**config.mk**
```make
export PLATFORM = ihp-sg13g2
export DESIGN_NAME = match_controller
export DESIGN_NICKNAME = d
export VERILOG_FILES = /design/src/rtl/match_controller.sv
export SDC_FILE = /design/constraint.sdc
export NUM_CORES = 1
export LEC_CHECK = 0
export BUFFER_PORTS_ARGS = -buffer_cell sg13g2_buf_2
export CORE_UTILIZATION = 44
export DETAILED_ROUTE_END_ITERATION = 8
export PLACE_DENSITY = 0.76
export SKIP_CTS_REPAIR_TIMING = 1
export SYNTH_ARGS = -nofsm -noshare
export SYNTH_HDL_FRONTEND = slang
export SYNTH_SLANG_ARGS = --single-unit
export TNS_END_PERCENT = 10
```
**constraint.sdc**
```tcl
create_clock -name i_clock -period 2.8 [get_ports i_clock]
set_input_delay 0.14 -clock i_clock [delete_from_list [all_inputs] [get_ports i_clock]]
set_output_delay 0.14 -clock i_clock [all_outputs]
set_load 0.02 [all_outputs]
```
**src/rtl/match_controller.sv**
```systemverilog
// Pong match sequencer: serve selection, rally, scoring, inter-point pause and match-over.
// Optional auto-serve timeout is enabled by defining MATCH_CTRL_AUTO_SERVE_EN.
module match_controller #(
    parameter int unsigned SCORE_WIDTH      = 4,
    parameter int unsigned WIN_SCORE        = 11,
    parameter int unsigned PAUSE_TICKS      = 60,
    parameter int unsigned FIRST_SERVER     = 0,
    parameter int unsigned AUTO_SERVE_TICKS = 180
) (
    input  logic                   i_clock,
    input  logic                   i_reset_n,
    input  logic                   i_tick,
    input  logic                   i_left_click,
    input  logic                   i_right_click,
    input  logic                   i_left_miss,
    input  logic                   i_right_miss,
    output logic                   o_left_will_start,
    output logic                   o_right_will_start,
    output logic                   o_ball_in_game,
    output logic                   o_game_over,
    output logic                   o_left_winner,
    output logic                   o_point,
    output logic [SCORE_WIDTH-1:0] o_left_score,
    output logic [SCORE_WIDTH-1:0] o_right_score,
    output logic [2:0]             o_state
);

    localparam int unsigned PAUSE_W = (PAUSE_TICKS > 0) ? $clog2(PAUSE_TICKS + 1) : 1;

    typedef enum logic [2:0] {
        ST_IDLE        = 3'b000,
        ST_LEFT_SERVE  = 3'b001,
        ST_RIGHT_SERVE = 3'b010,
        ST_IN_PLAY     = 3'b011,
        ST_POINT_PAUSE = 3'b100,
        ST_GAME_OVER   = 3'b101
    } state_e;

    // Elaboration-time parameter sanity checks
    if (WIN_SCORE < 1 || WIN_SCORE > (2 ** SCORE_WIDTH) - 1) begin : g_bad_win
        $error("WIN_SCORE out of range");
    end
    if (AUTO_SERVE_TICKS < 1) begin : g_bad_auto
        $error("AUTO_SERVE_TICKS must be at least 1");
    end

    state_e                 state_q, state_d;
    logic [SCORE_WIDTH-1:0] left_score_q, left_score_d;
    logic [SCORE_WIDTH-1:0] right_score_q, right_score_d;
    logic [PAUSE_W-1:0]     pause_cnt_q, pause_cnt_d;
    logic                   pend_right_q, pend_right_d;
    logic                   point_q, point_d;
    logic                   auto_fire;
    logic                   win_reached;

`ifdef MATCH_CTRL_AUTO_SERVE_EN
    localparam int unsigned SERVE_W = $clog2(AUTO_SERVE_TICKS + 1);

    logic [SERVE_W-1:0] serve_cnt_q, serve_cnt_d;
    logic               in_serve;

    assign in_serve  = (state_q == ST_LEFT_SERVE) || (state_q == ST_RIGHT_SERVE);
    // Fires on the tick that brings the count to AUTO_SERVE_TICKS
    assign auto_fire = in_serve && i_tick && (serve_cnt_q == SERVE_W'(AUTO_SERVE_TICKS - 1));

    always_comb begin
        serve_cnt_d = '0;
        if (in_serve) begin
            serve_cnt_d = i_tick ? serve_cnt_q + SERVE_W'(1) : serve_cnt_q;
        end
    end

    always_ff @(posedge i_clock or negedge i_reset_n) begin
        if (!i_reset_n) begin
            serve_cnt_q <= '0;
        end else begin
            serve_cnt_q <= serve_cnt_d;
        end
    end
`else
    assign auto_fire = 1'b0;
`endif

    assign win_reached = (left_score_q == SCORE_WIDTH'(WIN_SCORE)) ||
                         (right_score_q == SCORE_WIDTH'(WIN_SCORE));

    // Next-state, score and pause-counter logic
    always_comb begin
        state_d       = state_q;
        left_score_d  = left_score_q;
        right_score_d = right_score_q;
        pause_cnt_d   = pause_cnt_q;
        pend_right_d  = pend_right_q;
        point_d       = 1'b0;

        case (state_q)
            ST_IDLE: begin
                left_score_d  = '0;
                right_score_d = '0;
                pend_right_d  = (FIRST_SERVER != 0);
                state_d       = (FIRST_SERVER != 0) ? ST_RIGHT_SERVE : ST_LEFT_SERVE;
            end
            ST_LEFT_SERVE: begin
                if (i_left_click || auto_fire) begin
                    state_d = ST_IN_PLAY;
                end
            end
            ST_RIGHT_SERVE: begin
                if (i_right_click || auto_fire) begin
                    state_d = ST_IN_PLAY;
                end
            end
            ST_IN_PLAY: begin
                // Left miss has priority when both sides miss together
                if (i_left_miss) begin
                    right_score_d = right_score_q + SCORE_WIDTH'(1);
                    pend_right_d  = 1'b1;
                    pause_cnt_d   = '0;
                    point_d       = 1'b1;
                    state_d       = ST_POINT_PAUSE;
                end else if (i_right_miss) begin
                    left_score_d = left_score_q + SCORE_WIDTH'(1);
                    pend_right_d = 1'b0;
                    pause_cnt_d  = '0;
                    point_d      = 1'b1;
                    state_d      = ST_POINT_PAUSE;
                end
            end
            ST_POINT_PAUSE: begin
                if (pause_cnt_q == PAUSE_W'(PAUSE_TICKS)) begin
                    if (win_reached) begin
                        state_d = ST_GAME_OVER;
                    end else begin
                        state_d = pend_right_q ? ST_RIGHT_SERVE : ST_LEFT_SERVE;
                    end
                end else if (i_tick) begin
                    pause_cnt_d = pause_cnt_q + PAUSE_W'(1);
                end
            end
            ST_GAME_OVER: begin
                if (i_left_click || i_right_click) begin
                    left_score_d  = '0;
                    right_score_d = '0;
                    state_d       = ST_IDLE;
                end
            end
            default: begin
                left_score_d  = '0;
                right_score_d = '0;
                state_d       = ST_IDLE;
            end
        endcase
    end

    always_ff @(posedge i_clock or negedge i_reset_n) begin
        if (!i_reset_n) begin
            state_q       <= ST_IDLE;
            left_score_q  <= '0;
            right_score_q <= '0;
            pause_cnt_q   <= '0;
            pend_right_q  <= (FIRST_SERVER != 0);
            point_q       <= 1'b0;
        end else begin
            state_q       <= state_d;
            left_score_q  <= left_score_d;
            right_score_q <= right_score_d;
            pause_cnt_q   <= pause_cnt_d;
            pend_right_q  <= pend_right_d;
            point_q       <= point_d;
        end
    end

    assign o_state            = state_q;
    assign o_left_will_start  = (state_q == ST_LEFT_SERVE);
    assign o_right_will_start = (state_q == ST_RIGHT_SERVE);
    assign o_ball_in_game     = (state_q == ST_IN_PLAY);
    assign o_game_over        = (state_q == ST_GAME_OVER);
    assign o_left_winner      = (state_q == ST_GAME_OVER) &&
                                (left_score_q == SCORE_WIDTH'(WIN_SCORE));
    assign o_point            = point_q;
    assign o_left_score       = left_score_q;
    assign o_right_score      = right_score_q;

endmodule

```
**ihp-sg13g2_excerpts/config.mk**
```make
# Excerpt of ihp-sg13g2/config.mk
# A value set with ?= is a default, which the design's own settings replace.
export DONT_USE_CELLS += \
sg13g2_lgcp_1 \
sg13g2_sighold \
sg13g2_slgcp_1 \
sg13g2_dfrbp_2
export CORE_MARGIN ?= 17.5
export PLACE_DENSITY ?= 0.65
export MIN_ROUTING_LAYER    ?= Metal2
export MAX_ROUTING_LAYER    ?= Metal5
```
**ihp-sg13g2_excerpts/tech.lef**
```lef
# Excerpt of ihp-sg13g2/lef/sg13g2_tech.lef
LAYER Metal2
  TYPE ROUTING ;
  DIRECTION VERTICAL ;
  PITCH 0.48 ;
  WIDTH 0.20 ;
END Metal2
LAYER Metal3
  TYPE ROUTING ;
  DIRECTION HORIZONTAL ;
  PITCH 0.42 ;
  WIDTH 0.20 ;
END Metal3
LAYER Metal4
  TYPE ROUTING ;
  DIRECTION VERTICAL ;
  PITCH 0.48 ;
  WIDTH 0.20 ;
END Metal4
LAYER Metal5
  TYPE ROUTING ;
  DIRECTION HORIZONTAL ;
  PITCH 0.42 ;
  WIDTH 0.20 ;
END Metal5
# Excerpt of ihp-sg13g2/lef/sg13g2_stdcell.lef
SITE CoreSite
  CLASS CORE ;
  SIZE 0.48 BY 3.78 ;
END CoreSite
```
**ihp-sg13g2_excerpts/setRC.tcl**
```tcl
# Excerpt of ihp-sg13g2/setRC.tcl
# Resistance in kohm and capacitance in pF, per um of wire. Final timing uses extracted values instead.
set_layer_rc -layer Metal2 -resistance 2.53519E-03 -capacitance 1.69121E-04
set_layer_rc -layer Metal3 -resistance 1.54329E-03 -capacitance 1.82832E-04
set_layer_rc -layer Metal4 -resistance 6.31424E-04 -capacitance 1.66454E-04
set_layer_rc -layer Metal5 -resistance 6.84051E-04 -capacitance 8.57431E-05
set_wire_rc -signal -resistance 2.07259E-03 -capacitance 1.73072E-04
set_wire_rc -clock -resistance 2.48603E-03 -capacitance 1.44812E-04
```
**ihp-sg13g2_excerpts/cells.lib**
```liberty
/* An excerpt, not the whole library; the values are those that the flow read. Cells: for some kinds
   of gate, the type with the most instances after synthesis of run 1. It also covers part of the
   worst setup path after synthesis of run 1. Some of that path's arcs have their delay table, in
   full. Where several tables fit an arc's edges, the slowest sets its delay; tables that set no
   delay on this path are left out. Further tables are examples, with their first few index points
   only. Other cells, attributes and tables are omitted. */
/* ihp-sg13g2/lib/sg13g2_stdcell_typ_1p20V_25C.lib */
library (sg13g2_stdcell_typ_1p20V_25C) {
  delay_model : table_lookup;
  capacitive_load_unit (1,pf);
  leakage_power_unit : "1pW";
  time_unit : "1ns";
  voltage_unit : "1V";
  input_threshold_pct_fall : 50;
  input_threshold_pct_rise : 50;
  nom_temperature : 25;
  nom_voltage : 1.2;
  output_threshold_pct_fall : 50;
  output_threshold_pct_rise : 50;
  slew_lower_threshold_pct_fall : 20;
  slew_lower_threshold_pct_rise : 20;
  slew_upper_threshold_pct_fall : 80;
  slew_upper_threshold_pct_rise : 80;
  operating_conditions (sg13g2_stdcell_typ_1p20V_25C) {
    process : 1;
    temperature : 25;
    voltage : 1.2;
  }
  lu_table_template (TIMING_DELAY_7x7ds1) {
    variable_1 : input_net_transition;
    variable_2 : total_output_net_capacitance;
  }
  power_lut_template (passive_POWER_7x1ds1) {
    variable_1 : input_transition_time;
  }
  cell (sg13g2_a221oi_1) {
    area : 14.5152;
    pin (Y) {
      direction : "output";
      function : "!((A1*A2)+(B1*B2)+C1)";
      timing () {
        related_pin : "A1";
        timing_sense : negative_unate;
        timing_type : combinational;
        when : "(A2 * !B1 * !B2 * !C1)";
        cell_fall (TIMING_DELAY_7x7ds1) {
          index_1 ("0.0186, 0.0966, 0.174, 0.3294, 0.6408, 1.263, 2.5074");
          index_2 ("0.001, 0.0234, 0.039, 0.0648, 0.108, 0.18, 0.3");
          values ( \
            "0.0513112, 0.151401, 0.216943, 0.323935, 0.502083, 0.797444, 1.28912", \
            "0.0874307, 0.193523, 0.25923, 0.36619, 0.54412, 0.839857, 1.33134", \
            "0.111719, 0.232021, 0.300224, 0.408135, 0.586031, 0.881494, 1.37388", \
            "0.147314, 0.294523, 0.372509, 0.488092, 0.669152, 0.964636, 1.45568", \
            "0.197578, 0.389442, 0.485829, 0.623048, 0.824796, 1.13196, 1.62447", \
            "0.264848, 0.524419, 0.650969, 0.827479, 1.07415, 1.42764, 1.95458", \
            "0.351872, 0.70733, 0.880998, 1.11602, 1.44133, 1.88687, 2.51316" \
          );
        }
      }
    }
    pin (A1) {
      direction : "input";
      capacitance : 0.00296655;
    }
    pin (A2) {
      direction : "input";
      capacitance : 0.00300247;
    }
    pin (B1) {
      direction : "input";
      capacitance : 0.00292453;
    }
    pin (B2) {
      direction : "input";
      capacitance : 0.00302059;
    }
    pin (C1) {
      direction : "input";
      capacitance : 0.0028559;
    }
  }
  cell (sg13g2_buf_8) {
    area : 23.5872;
    pin (X) {
      direction : "output";
      function : "A";
      timing () {
        related_pin : "A";
        timing_sense : positive_unate;
        timing_type : combinational;
        cell_rise (TIMING_DELAY_7x7ds1) {
          index_1 ("0.0186, 0.0966, 0.174, 0.3294, 0.6408, 1.263, 2.5074");
          index_2 ("0.001, 0.1872, 0.312, 0.5184, 0.864, 1.44, 2.4");
          values ( \
            "0.0558704, 0.128711, 0.172578, 0.244419, 0.365035, 0.565099, 0.898737", \
            "0.0936785, 0.167695, 0.211413, 0.283443, 0.403843, 0.604508, 0.938082", \
            "0.118276, 0.194256, 0.23788, 0.309986, 0.430223, 0.630608, 0.964049", \
            "0.153844, 0.234287, 0.277558, 0.348997, 0.468887, 0.668695, 1.00243", \
            "0.202884, 0.292883, 0.335451, 0.406911, 0.526009, 0.725633, 1.05896", \
            "0.269509, 0.377137, 0.419155, 0.489546, 0.608051, 0.806617, 1.13888", \
            "0.359444, 0.487487, 0.536873, 0.606497, 0.725066, 0.923544, 1.25452" \
          );
        }
      }
    }
    pin (A) {
      direction : "input";
      capacitance : 0.00856578;
    }
  }
  cell (sg13g2_dfrbpq_1) {
    area : 48.9888;
    cell_leakage_power : 510.516;
    pin (Q) {
      direction : "output";
      function : "IQ";
      timing () {
        related_pin : "CLK";
        timing_sense : non_unate;
        timing_type : rising_edge;
        cell_rise (TIMING_DELAY_7x7ds1) {
          index_1 ("0.0186, 0.0966, 0.174, 0.3294, 0.6408, 1.263, 2.5074");
          index_2 ("0.001, 0.0234, 0.039, 0.0648, 0.108, 0.18, 0.3");
          values ( \
            "0.156312, 0.221556, 0.264872, 0.336742, 0.456284, 0.655461, 0.98727", \
            "0.193883, 0.259702, 0.303134, 0.374646, 0.494267, 0.693571, 1.02603", \
            "0.219552, 0.28525, 0.328671, 0.400172, 0.519756, 0.718981, 1.05283", \
            "0.258003, 0.323679, 0.367198, 0.438686, 0.558207, 0.75734, 1.0894", \
            "0.313349, 0.378983, 0.422406, 0.494019, 0.613563, 0.812697, 1.14462", \
            "0.389671, 0.455303, 0.498808, 0.570266, 0.689911, 0.889149, 1.22102", \
            "0.492522, 0.55849, 0.601935, 0.673454, 0.793027, 0.992345, 1.32417" \
          );
        }
      }
    }
    pin (CLK) {
      direction : "input";
      capacitance : 0.00276968;
      internal_power () {
        rise_power (passive_POWER_7x1ds1) {
          index_1 ("0.0186, 0.0966");
          values ( \
            "0.0110468, 0.0106605" \
          );
        }
      }
    }
    pin (D) {
      direction : "input";
      capacitance : 0.00141962;
    }
    pin (RESET_B) {
      direction : "input";
      capacitance : 0.00508666;
    }
    ff (IQ,IQN) {
      clear : "RESET_B'";
      clocked_on : "CLK";
      next_state : "D";
    }
  }
  cell (sg13g2_inv_1) {
    area : 5.4432;
    cell_leakage_power : 63.0032;
    pin (Y) {
      direction : "output";
      function : "!(A)";
    }
    pin (A) {
      direction : "input";
      capacitance : 0.00286745;
    }
  }
  cell (sg13g2_nand3_1) {
    area : 9.072;
    cell_leakage_power : 87.1848;
    pin (Y) {
      direction : "output";
      function : "!(A*B*C)";
    }
    pin (A) {
      direction : "input";
      capacitance : 0.00287977;
    }
    pin (B) {
      direction : "input";
      capacitance : 0.00300949;
    }
    pin (C) {
      direction : "input";
      capacitance : 0.00297917;
    }
  }
  cell (sg13g2_nor2_1) {
    area : 7.2576;
    cell_leakage_power : 82.9235;
    pin (Y) {
      direction : "output";
      function : "!(A+B)";
    }
    pin (A) {
      direction : "input";
      capacitance : 0.00304068;
    }
    pin (B) {
      direction : "input";
      capacitance : 0.00291906;
    }
  }
  cell (sg13g2_o21ai_1) {
    area : 9.072;
    cell_leakage_power : 126.64;
    pin (Y) {
      direction : "output";
      function : "!((A1+A2)*B1)";
    }
    pin (A1) {
      direction : "input";
      capacitance : 0.00337155;
    }
    pin (A2) {
      direction : "input";
      capacitance : 0.0033406;
    }
    pin (B1) {
      direction : "input";
      capacitance : 0.00320963;
    }
  }
}
```
== Word-level counts from Yosys, hierarchy flattened ==
Cells that the tools add are included.

* Flip-flop bits (word level): 19
* Bits in latches: 0
* Bits in writable memories: 0
* Memory bits (read-only): 0
* Input port bits: 7
* Output and inout bits: 17
* Logic and storage cells: 66
* Memories kept: 0

* Add/sub/neg operators: 3
* $mul: 0
* Div/mod/pow operators: 0
* Magnitude comparators: 0
* Eq/ne operators: 18
* Shifts and indexed selects: 0
* Muxes and demuxes: 26
* Bitwise operators: 1
* Reductions and logical operators: 12

{| class="wikitable"
|+ Operator list
! kind !! count
|-
| $mux 6 || 4
|-
| $pmux 4 s3 || 2
|-
| $mux 3 || 7
|-
| $pmux 3 s6 || 1
|-
| $mux 4 || 4
|-
| $ne 2x2->1 const B || 8
|-
| $pmux 6 s2 || 1
|-
| $add 4x1->4 const B || 2
|-
| $eq 4x4->1 const B || 2
|-
| $reduce_and 4->1 || 2
|-
| $add 6x1->6 const B || 1
|-
| $eq 3x2->1 const B || 2
|-
| $eq 3x3->1 const B || 2
|-
| $eq 6x6->1 const B || 1
|-
| $mux 1 || 5
|-
| $reduce_and 5->1 || 1
|-
| $reduce_bool 2->1 || 2
|-
| $eq 3x1->1 const B || 1
|-
| $logic_not 3->1 || 1
|-
| $ne 3x3->1 const B || 1
|-
| $reduce_and 3->1 || 1
|-
| $reduce_or 3->1 || 1
|-
| $logic_or 1x1->1 || 2
|-
| $mux 2 || 1
|-
| 5 further kinds || 5
|}

== Longest topological paths before layout ==
Gate-level depths: netlist of run 1.

* Depth in word-level cells: 5
* Mapped depth: 6
* Depth with buffers taken out: 4

== Least setup slack after synthesis of run 1 ==
Ideal clock, no wire load.

* Kind: reg2reg
* Start point: reg state_q[1] (netlist: o_state[1])
* End point: reg pause_cnt_q[3]
* Setup time: 0.127 ns
* Arrival time: 0.925 ns
* Data required time: 2.673 ns
* Setup slack: 1.749 ns
* Cell stages (with the launch flop): 7
* Path buffers: 2
* Period minus slack after synthesis: 1.051 ns
* Path through: dfrbpq_1 -> buf_8 -> nand3b_1 -> buf_2 -> inv_1 -> a221oi_1 -> nand3b_1

* Word-level cells in the longest chain between the ends: 3
* Elaborated cells on any way between the ends: 8
* Classes of those cells: 5 x eq/ne; 1 x mux; 2 x reduce/logical

{| class="wikitable"
|+ RTL lines
! item !! RTL line !! text
|-
| start: declaration || 47 || <nowiki>state_e state_q, state_d;</nowiki>
|-
| start signal: assignment || 164 || <nowiki>state_q <= state_d;</nowiki>
|-
| $eq 3x2->1 * || - ||
|-
| named net o_ball_in_game || 19 || <nowiki>output logic o_ball_in_game,</nowiki>
|-
| $ne 3x3->1 (no line) or $reduce_bool 2->1 (tied branches) || - ||
|-
| $reduce_and 4->1 (no line) || - ||
|-
| end signal: assignment || 167 || <nowiki>pause_cnt_q <= pause_cnt_d;</nowiki>
|-
| end: declaration || 50 || <nowiki>logic [PAUSE_W-1:0] pause_cnt_q, pause_cnt_d;</nowiki>
|}

The timed path passes the listed nets; every way through them passes the cells marked *.
A chain may end at the register's enable or synchronous reset.

== Final worst setup path of run 1 ==
* Start point: reg state_q[0] (netlist: o_state[0])
* End point: out o_ball_in_game

* Word-level cells in the longest chain between the ends: 1

{| class="wikitable"
|+ RTL lines
! item !! RTL line !! text
|-
| $eq 3x2->1 || 176 || <nowiki>assign o_ball_in_game = (state_q == ST_IN_PLAY);</nowiki>
|-
| end: declaration || 19 ||
|}

Every way passes these cells.

== Cells and area after synthesis of run 1, for the excerpt's cell types ==
{| class="wikitable"
|+ Instances and area
! library cell !! count !! area (um^2)
|-
| dfrbpq_1 || 19 || 930.8
|-
| nor2_1 || 15 || 108.9
|-
| o21ai_1 || 14 || 127.0
|-
| inv_1 || 12 || 65.3
|-
| nand3_1 || 10 || 90.7
|-
| a221oi_1 || 2 || 29.0
|-
| buf_8 || 1 || 23.6
|-
| types not in the excerpt (22) || 80 || 839.9
|-
| total || 153 || 2215.2
|}

== Cell delays on the worst setup path before layout of run 1 ==
Ideal clock, no wire load.

* Kind: reg2reg
* Launch clock arrival: 0.0000 ns

{| class="wikitable"
|+ Arc by arc
! library cell !! arc !! transitions !! input slew (ns) !! fanout !! load (pF) !! arc delay (ns)
|-
| dfrbpq_1 || CLK -> Q || rise -> rise || 0.0000 || 3 || 0.0345 || 0.2432
|-
| buf_8 || A -> X || rise -> rise || 0.1474 || 10 || 0.0289 || 0.1211
|-
| nand3b_1 || C -> Y || rise -> fall || 0.0337 || 3 || 0.0087 || 0.1123
|-
| buf_2 || A -> X || fall -> fall || 0.1130 || 10 || 0.0250 || 0.1355
|-
| inv_1 || A -> Y || fall -> rise || 0.0527 || 3 || 0.0261 || 0.1110
|-
| a221oi_1 || A1 -> Y || rise -> fall || 0.1152 || 1 || 0.0022 || 0.0991
|-
| nand3b_1 || A_N -> Y || fall -> fall || 0.0771 || 1 || 0.0014 || 0.1025
|}

* Arrival time: 0.9247 ns
* Data required time: 2.6734 ns
* Setup slack: 1.7487 ns

==> results of run 1 <==
[critical path, cell delays in order (launching register included)]
cell,delay [ns]
dfrbpq_1,0.21
buf_1,0.15
nand3b_1,0.21
buf_1,0.17
inv_1,0.10
buf_2,0.13
[metal layers]
layer | part of all wire [%] | vias up | GRT usage (%)
Metal1 | - | 606 | -
Metal2 | 53 | 530 | 14.7
Metal3 | 45 | 32 | 8.54
Metal4 | 2.6 | 2 | 0
Metal5 | 0.071 | - | 0
[cells by family after synthesis]
| family | synth area share (%) |
|---|---|
| compound gates | 15.1 |
| buf+inv | 6.72 |
| xor+xnor | 0.655 |
| flops | 42.0 |
| mux | 4.10 |
| simple gates | 31.4 |
[stage by stage]
step                      total power [W]  area (um2)
after floorplan                  0.000774        2220
after global placement           0.000863        2420
after detailed placement         0.000878        2420
after CTS                         0.00101        2490
after global routing              0.00107        2490
final                             0.00100        2490
[Yosys cell counts (4+ instances only)]
| master | count | area share [%] |
|---|---|---|
| nand2_1 | 5 | 1.6 |
| nand2b_1 | 8 | 3.3 |
| dfrbpq_1 | 19 | 42 |
| nor2_1 | 15 | 4.9 |
| mux2_1 | 5 | 4.1 |
| a22oi_1 | 5 | 2.4 |
| nand3_1 | 10 | 4.1 |
| and2_1 | 8 | 3.3 |
| a21oi_1 | 8 | 3.3 |
| nor3_1 | 4 | 1.6 |
| nand3b_1 | 5 | 2.9 |
| nor2b_1 | 5 | 2.0 |
| nand4_1 | 6 | 2.9 |
| o21ai_1 | 14 | 5.7 |
| inv_1 | 12 | 2.9 |
[final timing paths]
path                              start               to  slack, ns  depth (start not counted)
max                          o_state[0]   o_ball_in_game       1.50                          5
min                              i_tick   pause_cnt_q[3]       0.16                          3
max reg2reg                  o_state[0]   pause_cnt_q[3]       1.64                          6
min reg2reg                pend_right_q       o_state[1]       0.34                          2
max in group asynchronous     i_reset_n  o_left_score[2]       2.33                          2
min in group asynchronous     i_reset_n   pause_cnt_q[3]       0.18                          1
[layout make-up]
| cell class | instances | area, um2 |
|---|---|---|
| clock inverters | 1 | 5.44 |
| fillers | 277 | 2310 |
| flip-flops and latches | 19 | 931 |
| repair buffers | 31 | 267 |
| inverters | 14 | 83.5 |
| clock buffers | 5 | 72.6 |
| multi-input cells | 114 | 1140 |
[power by group through the flow]
stage	registers (W)	logic, W	clock network (W)
6_report	0.000507	0.000367	0.000129
5_1_grt	0.000514	0.000407	0.000149
4_1_cts	0.000506	0.000368	0.000133
3_5_place_dp	0.000510	0.000367	0
3_3_place_gp	0.000508	0.000356	0
2_1_floorplan	0.000525	0.000249	0
[flip-flops by register name (all words and copies together) (netlist names)]
register / flops
o_left_score: 4
o_point: 1
o_right_score: 4
o_state: 3
pause_cnt_q: 6
pend_right_q: 1
==> results.tsv, run 1 <==
stage	metric	value	unit
worst_setup_path	crit_arrival	1.16	ns
detailed_routing	drc_errors	0	
synthesis	synth.avg_cell_area	14.5	um2
worst_setup_path	endpoint_kind	output port	
final_layout	utilization	52.0	%
floorplan	rows	18	
detailed_routing	via_count	1170	
sta	fmax	767	MHz
grt	track_usage	5.62	%
floorplan	well_tap_count	0	
synthesis	yosys_most_used_dff	dfrbpq_1	
synthesis	yosys_warnings	1	
synthesis	syn_nets	160	
synthesis	synth_cell_type_count	29	
sta	rsz0062_at_grt	false	
worst_setup_path	cp_max_fo	8	
final_layout	nNetsFinal	192	
clocking	cts_tree	built	
place	portBuffers	23	
place	dp_hpwl	3350	um
final_layout	final_common_cell	buf_2	
clocking	insertion_delay	0.19	ns
clocking	cts_max_path_buffers	2	
sta	tns	0	ns
worst_setup_path	required	2.66	ns
clocking	cts.sinks	19	
grt	grt_antenna_before_repair	0	
sta	drv_fanout	0	
sta	finalCriticalPeriod	1.30	ns
place	place.gp.congestion	0.456	
power	combPwrFrac	36.6	%
detailed_routing	avgViaCountPerCell	6.36	
sta	skew	0.00461	ns
power	leakagePower	156	nW
floorplan	io_pins	24	
worst_setup_path	critPathKind	reg2out	
power	intPower	0.000672	W
grt	grt_pass1_wl	6970	um
worst_setup_path	cp-start-kind	flop	
outcome	status	finished clean	
final_layout	finalNonFillerCells	184	
place	dp.cells	178	
job	drv_cap	0	
synthesis	ys_ff_latch	19	
grt	grt_pass1_vias	1172	
place	post-place-ws	1.66	ns
sta	setup_viol	0	
final_layout	diodes	0	
sta	setup_ws	1.50	ns
detailed_routing	wl_metal2	2210	um
clocking	root_buffer	buf_4	
synthesis	synthCells	153	
synthesis	synth_area	2220	um2
floorplan	die_y	106	um
sta	tightest_slew	0.233	ns
final_layout	synthToLayoutAreaGrowth	12.6	%
detailed_routing	wl	4210	um
grt	grt_max_degree	9	
detailed_routing	wire_per_inst	22.9	um
detailed_routing	first_iter_violations	58	
sta	slew_viol_final	0	
floorplan	fp.coreArea	4800	um2
power	p_per_area	402	nW/um2
sta	fin_crit_sh	46.5	%
floorplan	fp.dieArea	11200	um2
detailed_routing	ant_nets	0	
grt	grt.overflow.total	0	
sta	whs	0.163	ns
floorplan	start_util	46.1	%
final_layout	final_cell_mix	buf_2, dfrbpq_1, nor2_1	
floorplan	die_w	106	um
hold_path	min_path_type	in2reg	
sta	hold_violations	0	
power	ir_worst_vdd	3010	uV
synthesis	synth-seq-area-share	42.0	%
power	pwr-share-clk	12.9	%
clocking	cts_made_buffers	5	
detailed_routing	wl_metal3	1880	um
detailed_routing	firstDrtPassIters	4	
power	switching_share	33.0	%
clocking	clk_pin_slew_worst_paths	0.04	ns
power	seqPwrFrac	50.5	%
sta	maxSlewHeadroom	90.7	%
detailed_routing	routed-wl-metal4	110	um
clocking	htreeDepth	2	
power	p_switching	0.000331	W
final_layout	drive_gt1_share	17.4	%
(Power assumes the default switching activity.)
==> run 2, diff against run 1 <==
- clock period: 2.8 -> 1.4 ns (I/O delays scaled with it)
==> results.tsv, run 2 (same netlist as run 1, synthesis figures left out) <==
stage	metric	value	unit
floorplan	start_util	46.1	%
power	pwr-share-clk	13.0	%
floorplan	rows	18	
worst_setup_path	cp_cell_sequence	nand3b_1 > buf_1 > inv_1 > buf_2	
grt	grt_antenna_before_repair	0	
clocking	root_buffer	buf_4	
final_layout	finalNonFillerCells	184	
power	seqPwrFrac	50.3	%
sta	whs	0.113	ns
worst_setup_path	reg2reg_to	pause_cnt_q[5]	
floorplan	io_pins	24	
worst_setup_path	critPathSlowestCell	dfrbpq_1	
job	drv_cap	0	
power	switching_share	33.3	%
worst_setup_path	r2r-start	o_state[1]	
place	dp.cells	178	
power	leakagePower	152	nW
worst_setup_path	cp_max_fo	8	
power	p_per_area	808	nW/um2
sta	skew	0.00555	ns
worst_setup_path	ff2ff_path_depth	5	
place	dp_hpwl	3410	um
sta	setup_viol	0	
detailed_routing	wl	4380	um
floorplan	fp.dieArea	11200	um2
clocking	cts.sinks	19	
detailed_routing	wl_metal3	1850	um
grt	grt.overflow.total	0	
detailed_routing	ant_nets	0	
power	intPower	0.00134	W
grt	grt_pass1_vias	1136	
final_layout	largest_reg_flops	6	
power	p_switching	0.000671	W
sta	fin_crit_sh	80.9	%
detailed_routing	firstDrtPassIters	4	
floorplan	fp.coreArea	4800	um2
sta	maxSlewHeadroom	89.8	%
detailed_routing	first_iter_violations	116	
clocking	htreeDepth	2	
detailed_routing	drc_errors	0	
power	ir_worst_vdd	11100	uV
power	total_power	0.00202	W
clocking	cts_tree	built	
final_layout	final_common_cell	buf_2	
final_layout	nNetsFinal	192	
place	place.gp.congestion	0.458	
sta	finalCriticalPeriod	1.13	ns
final_layout	final_cell_mix	buf_2, dfrbpq_1, nor2_1	
detailed_routing	wl_metal2	2410	um
clocking	cts_max_path_buffers	2	
power	combPwrFrac	36.7	%
clocking	cts_made_buffers	5	
worst_setup_path	critPathKind	reg2out	
final_layout	synthToLayoutAreaGrowth	12.6	%
detailed_routing	routed-wl-metal4	126	um
worst_setup_path	endpoint_kind	output port	
sta	hold_violations	0	
grt	track_usage	5.83	%
sta	tightest_slew	0.256	ns
worst_setup_path	critPathTopFamily	buffers and inverters	
detailed_routing	avgViaCountPerCell	6.48	
final_layout	drive_gt1_share	17.4	%
place	portBuffers	23	
outcome	status	finished clean	
floorplan	die_w	106	um
worst_setup_path	path_buf_inv	3	
worst_setup_path	critPathMaxStageDelay	0.23	ns
worst_setup_path	crit_arrival	1.06	ns
grt	grt_max_degree	9	
floorplan	die_y	106	um
worst_setup_path	r2r_slack	0.31	ns
final_layout	largest_register	pause_cnt_q	
worst_setup_path	required	1.33	ns
sta	fmax	883	MHz
clocking	clk_pin_slew_worst_paths	0.04	ns
sta	rsz0062_at_grt	false	
sta	drv_fanout	0	
sta	slew_viol_final	0	
detailed_routing	wire_per_inst	23.8	um
clocking	insertion_delay	0.19	ns
floorplan	well_tap_count	0	
sta	tns	0	ns
final_layout	diodes	0	
detailed_routing	via_count	1192	
worst_setup_path	cp-start-kind	flop	
grt	grt_pass1_wl	7170	um
hold_path	min_path_type	in2async	
-- run 2: cell counts in the layout (fill, tap and decap cells not counted) --
No cell type changed its count.
-- run 2: routing by layer --
metal   track usage (%)  part of all wire, %  vias to the layer above
Metal1                -                    -                      610
Metal2             16.7                   55                      545
Metal3             7.81                   42                       37
Metal4                0                  2.9                        0
Metal5                0                    0                        -
-- run 2: power groups by stage --
stage / clock [W] / combinational (W) / sequential (W)
finish: 0.000261 / 0.000740 / 0.00101
floorplan: 0 / 0.000497 / 0.00105
global route: 0.000287 / 0.000830 / 0.00103
global placement: 0 / 0.000711 / 0.00101
detailed placement: 0 / 0.000738 / 0.00102
CTS: 0.000267 / 0.000742 / 0.00101
-- run 2: layout make-up --
type | count | area (um2)
Sequential cell | 19 | 931
Multi-Input combinational cell | 114 | 1140
Clock inverter | 1 | 5.44
Inverter | 14 | 83.5
Clock buffer | 5 | 72.6
Timing Repair Buffer | 31 | 267
Fill cell | 296 | 2310
-- run 2: metrics by stage --
step | instance area [um2] | worst slack [ns] | util (%)
after detailed placement | 2420 | 0.312 | 50.3
after global placement | 2420 | 0.381 | 50.3
final | 2490 | 0.267 | 52.0
after global routing | 2490 | 0.175 | 52.0
after CTS | 2490 | 0.262 | 52.0
after floorplan | 2220 | 0.349 | -
-- run 2: worst max-delay path by stage --
stage,slack (ns),end,cells after the start,startpoint
3_5_place_dp,0.31,pause_cnt_q[3],5,o_state[1]
5_1_grt,0.18,o_ball_in_game,4,o_state[1]
2_1_floorplan,0.35,pause_cnt_q[3],6,o_state[1]
4_1_cts,0.26,o_ball_in_game,4,o_state[1]
6_report,0.27,o_ball_in_game,4,o_state[1]
3_3_place_gp,0.38,pause_cnt_q[3],5,o_state[2]
-- run 2: worst reg2reg max path, stage by stage, from the launching register on --
cell and delay, ns:
dfrbpq_1 0.23, buf_1 0.18, nor2_2 0.10, and3_1 0.16, a21o_2 0.19, o21ai_1 0.09
==> run 3, diff against run 2 <==
- ABC_AREA: not set -> 1
- clock period: 1.4 -> 1.1 ns (I/O delays scaled with it)
==> results.tsv, run 3 <==
stage	metric	value	unit
final_layout	diodes	0	
place	dp_hpwl	3030	um
power	seqPwrFrac	49.6	%
place	portBuffers	23	
detailed_routing	wl	3760	um
clocking	cts_max_path_buffers	2	
sta	setup_viol	0	
synthesis	synth.avg_cell_area	12.1	um2
worst_setup_path	endpoint_kind	flop	
job	drv_cap	0	
worst_setup_path	required	1.17	ns
sta	rsz0062_at_grt	true	
floorplan	fp.dieArea	11300	um2
sta	drv_fanout	0	
worst_setup_path	r2r-start	o_state[1]	
worst_setup_path	reg2reg_to	pause_cnt_q[2]	
power	p_switching	0.000847	W
clocking	clk_pin_slew_worst_paths	0.04	ns
synthesis	yosysMostFrequentCell	nand2_1	
grt	grt_pass1_wl	6260	um
grt	grt.overflow.total	0	
clocking	cts_tree	built	
synthesis	synth_area_leaders	dfrbpq_1, nand2_1, nor2_1	
final_layout	finalNonFillerCells	223	
grt	grt_max_degree	8	
final_layout	fill_cells	317	
synthesis	yosys_most_used_dff	dfrbpq_1	
power	intPower	0.00165	W
synthesis	ys_top_cells_by_count	nand2_1, nor2_1, dfrbpq_1, inv_1	
power	p_per_area	965	nW/um2
clocking	cts.sinks	19	
clocking	root_buffer	buf_4	
power	total_power	0.00250	W
sta	skew	0.00315	ns
final_layout	nNetsFinal	231	
hold_path	min_path_type	in2async	
final_layout	largest_register	pause_cnt_q	
detailed_routing	via_count	1139	
worst_setup_path	r2r_slack	0.11	ns
synthesis	synth_area	2230	um2
place	post-place-ws	0.0798	ns
sta	slew_viol_final	0	
place	place.gp.congestion	0.450	
grt	grt_antenna_before_repair	0	
power	switching_share	33.9	%
grt	grt_pass1_vias	1174	
synthesis	synthCells	184	
power	combPwrFrac	37.6	%
floorplan	well_tap_count	0	
synthesis	synth_top_area_share	41.7	%
power	ir_worst_vdd	6190	uV
power	leakagePower	142	nW
floorplan	start_util	46.5	%
detailed_routing	ant_nets	0	
worst_setup_path	crit_arrival	1.06	ns
floorplan	io_pins	24	
floorplan	die_w	106	um
floorplan	rows	18	
final_layout	final_cell_mix	nand2_1, nor2_1, buf_2	
power	pwr-share-clk	12.9	%
detailed_routing	first_iter_violations	37	
synthesis	syn_nets	191	
synthesis	yosys_warnings	1	
final_layout	drive_gt1_share	18.4	%
detailed_routing	drc_errors	0	
outcome	status	finished clean	
sta	hold_violations	0	
sta	whs	0.0722	ns
clocking	cts_made_buffers	5	
sta	maxSlewHeadroom	91.3	%
clocking	insertion_delay	0.19	ns
floorplan	die_y	106	um
synthesis	synth_top_area_cell	dfrbpq_1	
detailed_routing	avgViaCountPerCell	5.11	
sta	setup_ws	0.114	ns
sta	finalCriticalPeriod	0.986	ns
final_layout	synthToLayoutAreaGrowth	15.8	%
detailed_routing	wire_per_inst	16.9	um
worst_setup_path	cp_max_fo	6	
sta	tightest_slew	0.218	ns
clocking	htreeDepth	2	
floorplan	fp.coreArea	4800	um2
synthesis	synth-seq-area-share	41.7	%
sta	fmax	1010	MHz
grt	track_usage	5.04	%
final_layout	final_common_cell	nand2_1	
synthesis	ys_ff_latch	19	
place	dp.cells	215	
synthesis	synth_cell_type_count	20	
worst_setup_path	cp-start-kind	flop	
final_layout	largest_reg_flops	6	
sta	fin_crit_sh	89.7	%
detailed_routing	firstDrtPassIters	4	
worst_setup_path	ff2ff_path_depth	8	
worst_setup_path	critPathKind	reg2reg	
## run 3: worst max-delay path by stage
stage / startpoint / end / cells past startpoint
floorplan: o_state[0] / o_left_score[0] / 7
global placement: o_state[0] / o_right_score[0] / 5
detailed placement: o_state[0] / pause_cnt_q[0] / 7
CTS: o_state[0] / pause_cnt_q[2] / 7
global route: o_state[1] / o_right_score[2] / 8
finish: o_state[1] / pause_cnt_q[2] / 8
## run 3: area by class of cell
cell class | count | area, um2 | area share (%)
Clock buffer | 5 | 72.6 | 2.81
Clock inverter | 1 | 5.44 | 0.210
Inverter | 20 | 114 | 4.42
Multi-Input combinational cell | 143 | 1160 | 45.0
Sequential cell | 19 | 934 | 36.1
Timing Repair Buffer | 35 | 296 | 11.4
## run 3: cell families (layout without fill, tap and decap cells)
group,after synthesis,count (layout),synth area share (%)
AND/OR/NAND/NOR,131,131,45.4
flip-flops,19,19,41.7
AO/OA/AOI/OAI,8,8,3.49
buffers and inverters,22,61,6.82
XOR/XNOR,4,4,2.60
## run 3: routing by layer
layer	track usage [%]	part of all wire, %	wire length [um]
Metal2	12.2	55	2070
Metal3	8.37	44	1670
Metal4	0	0.43	16
Metal5	0	0	0
## run 3: power by group through the flow
stage	Clock, W	Sequential, W	Combinational, W
3_5_place_dp	0	0.00124	0.000908
6_report	0.000321	0.00124	0.000939
4_1_cts	0.000331	0.00123	0.000912
3_3_place_gp	0	0.00124	0.000908
2_1_floorplan	0	0.00128	0.000610
5_1_grt	0.000360	0.00125	0.00107
## run 3: per-stage QoR
step / TNS [ns] / cell area, um2 / util, %
floorplan: 0 / 2230 / -
global placement: 0 / 2480 / 51.6
detailed placement: 0 / 2480 / 51.6
CTS: 0 / 2550 / 53.2
global route: -0.0175 / 2590 / 53.9
finish: 0 / 2590 / 53.9
## run 3: worst max-delay path, stage by stage, from the launching register on
cell and delay, ns:
dfrbpq_1 0.24, nand3_1 0.11, buf_1 0.10, nor2b_1 0.09
inv_1 0.07, nand2_2 0.04, nand2b_2 0.12, nand2_1 0.07
nand2_1 0.05
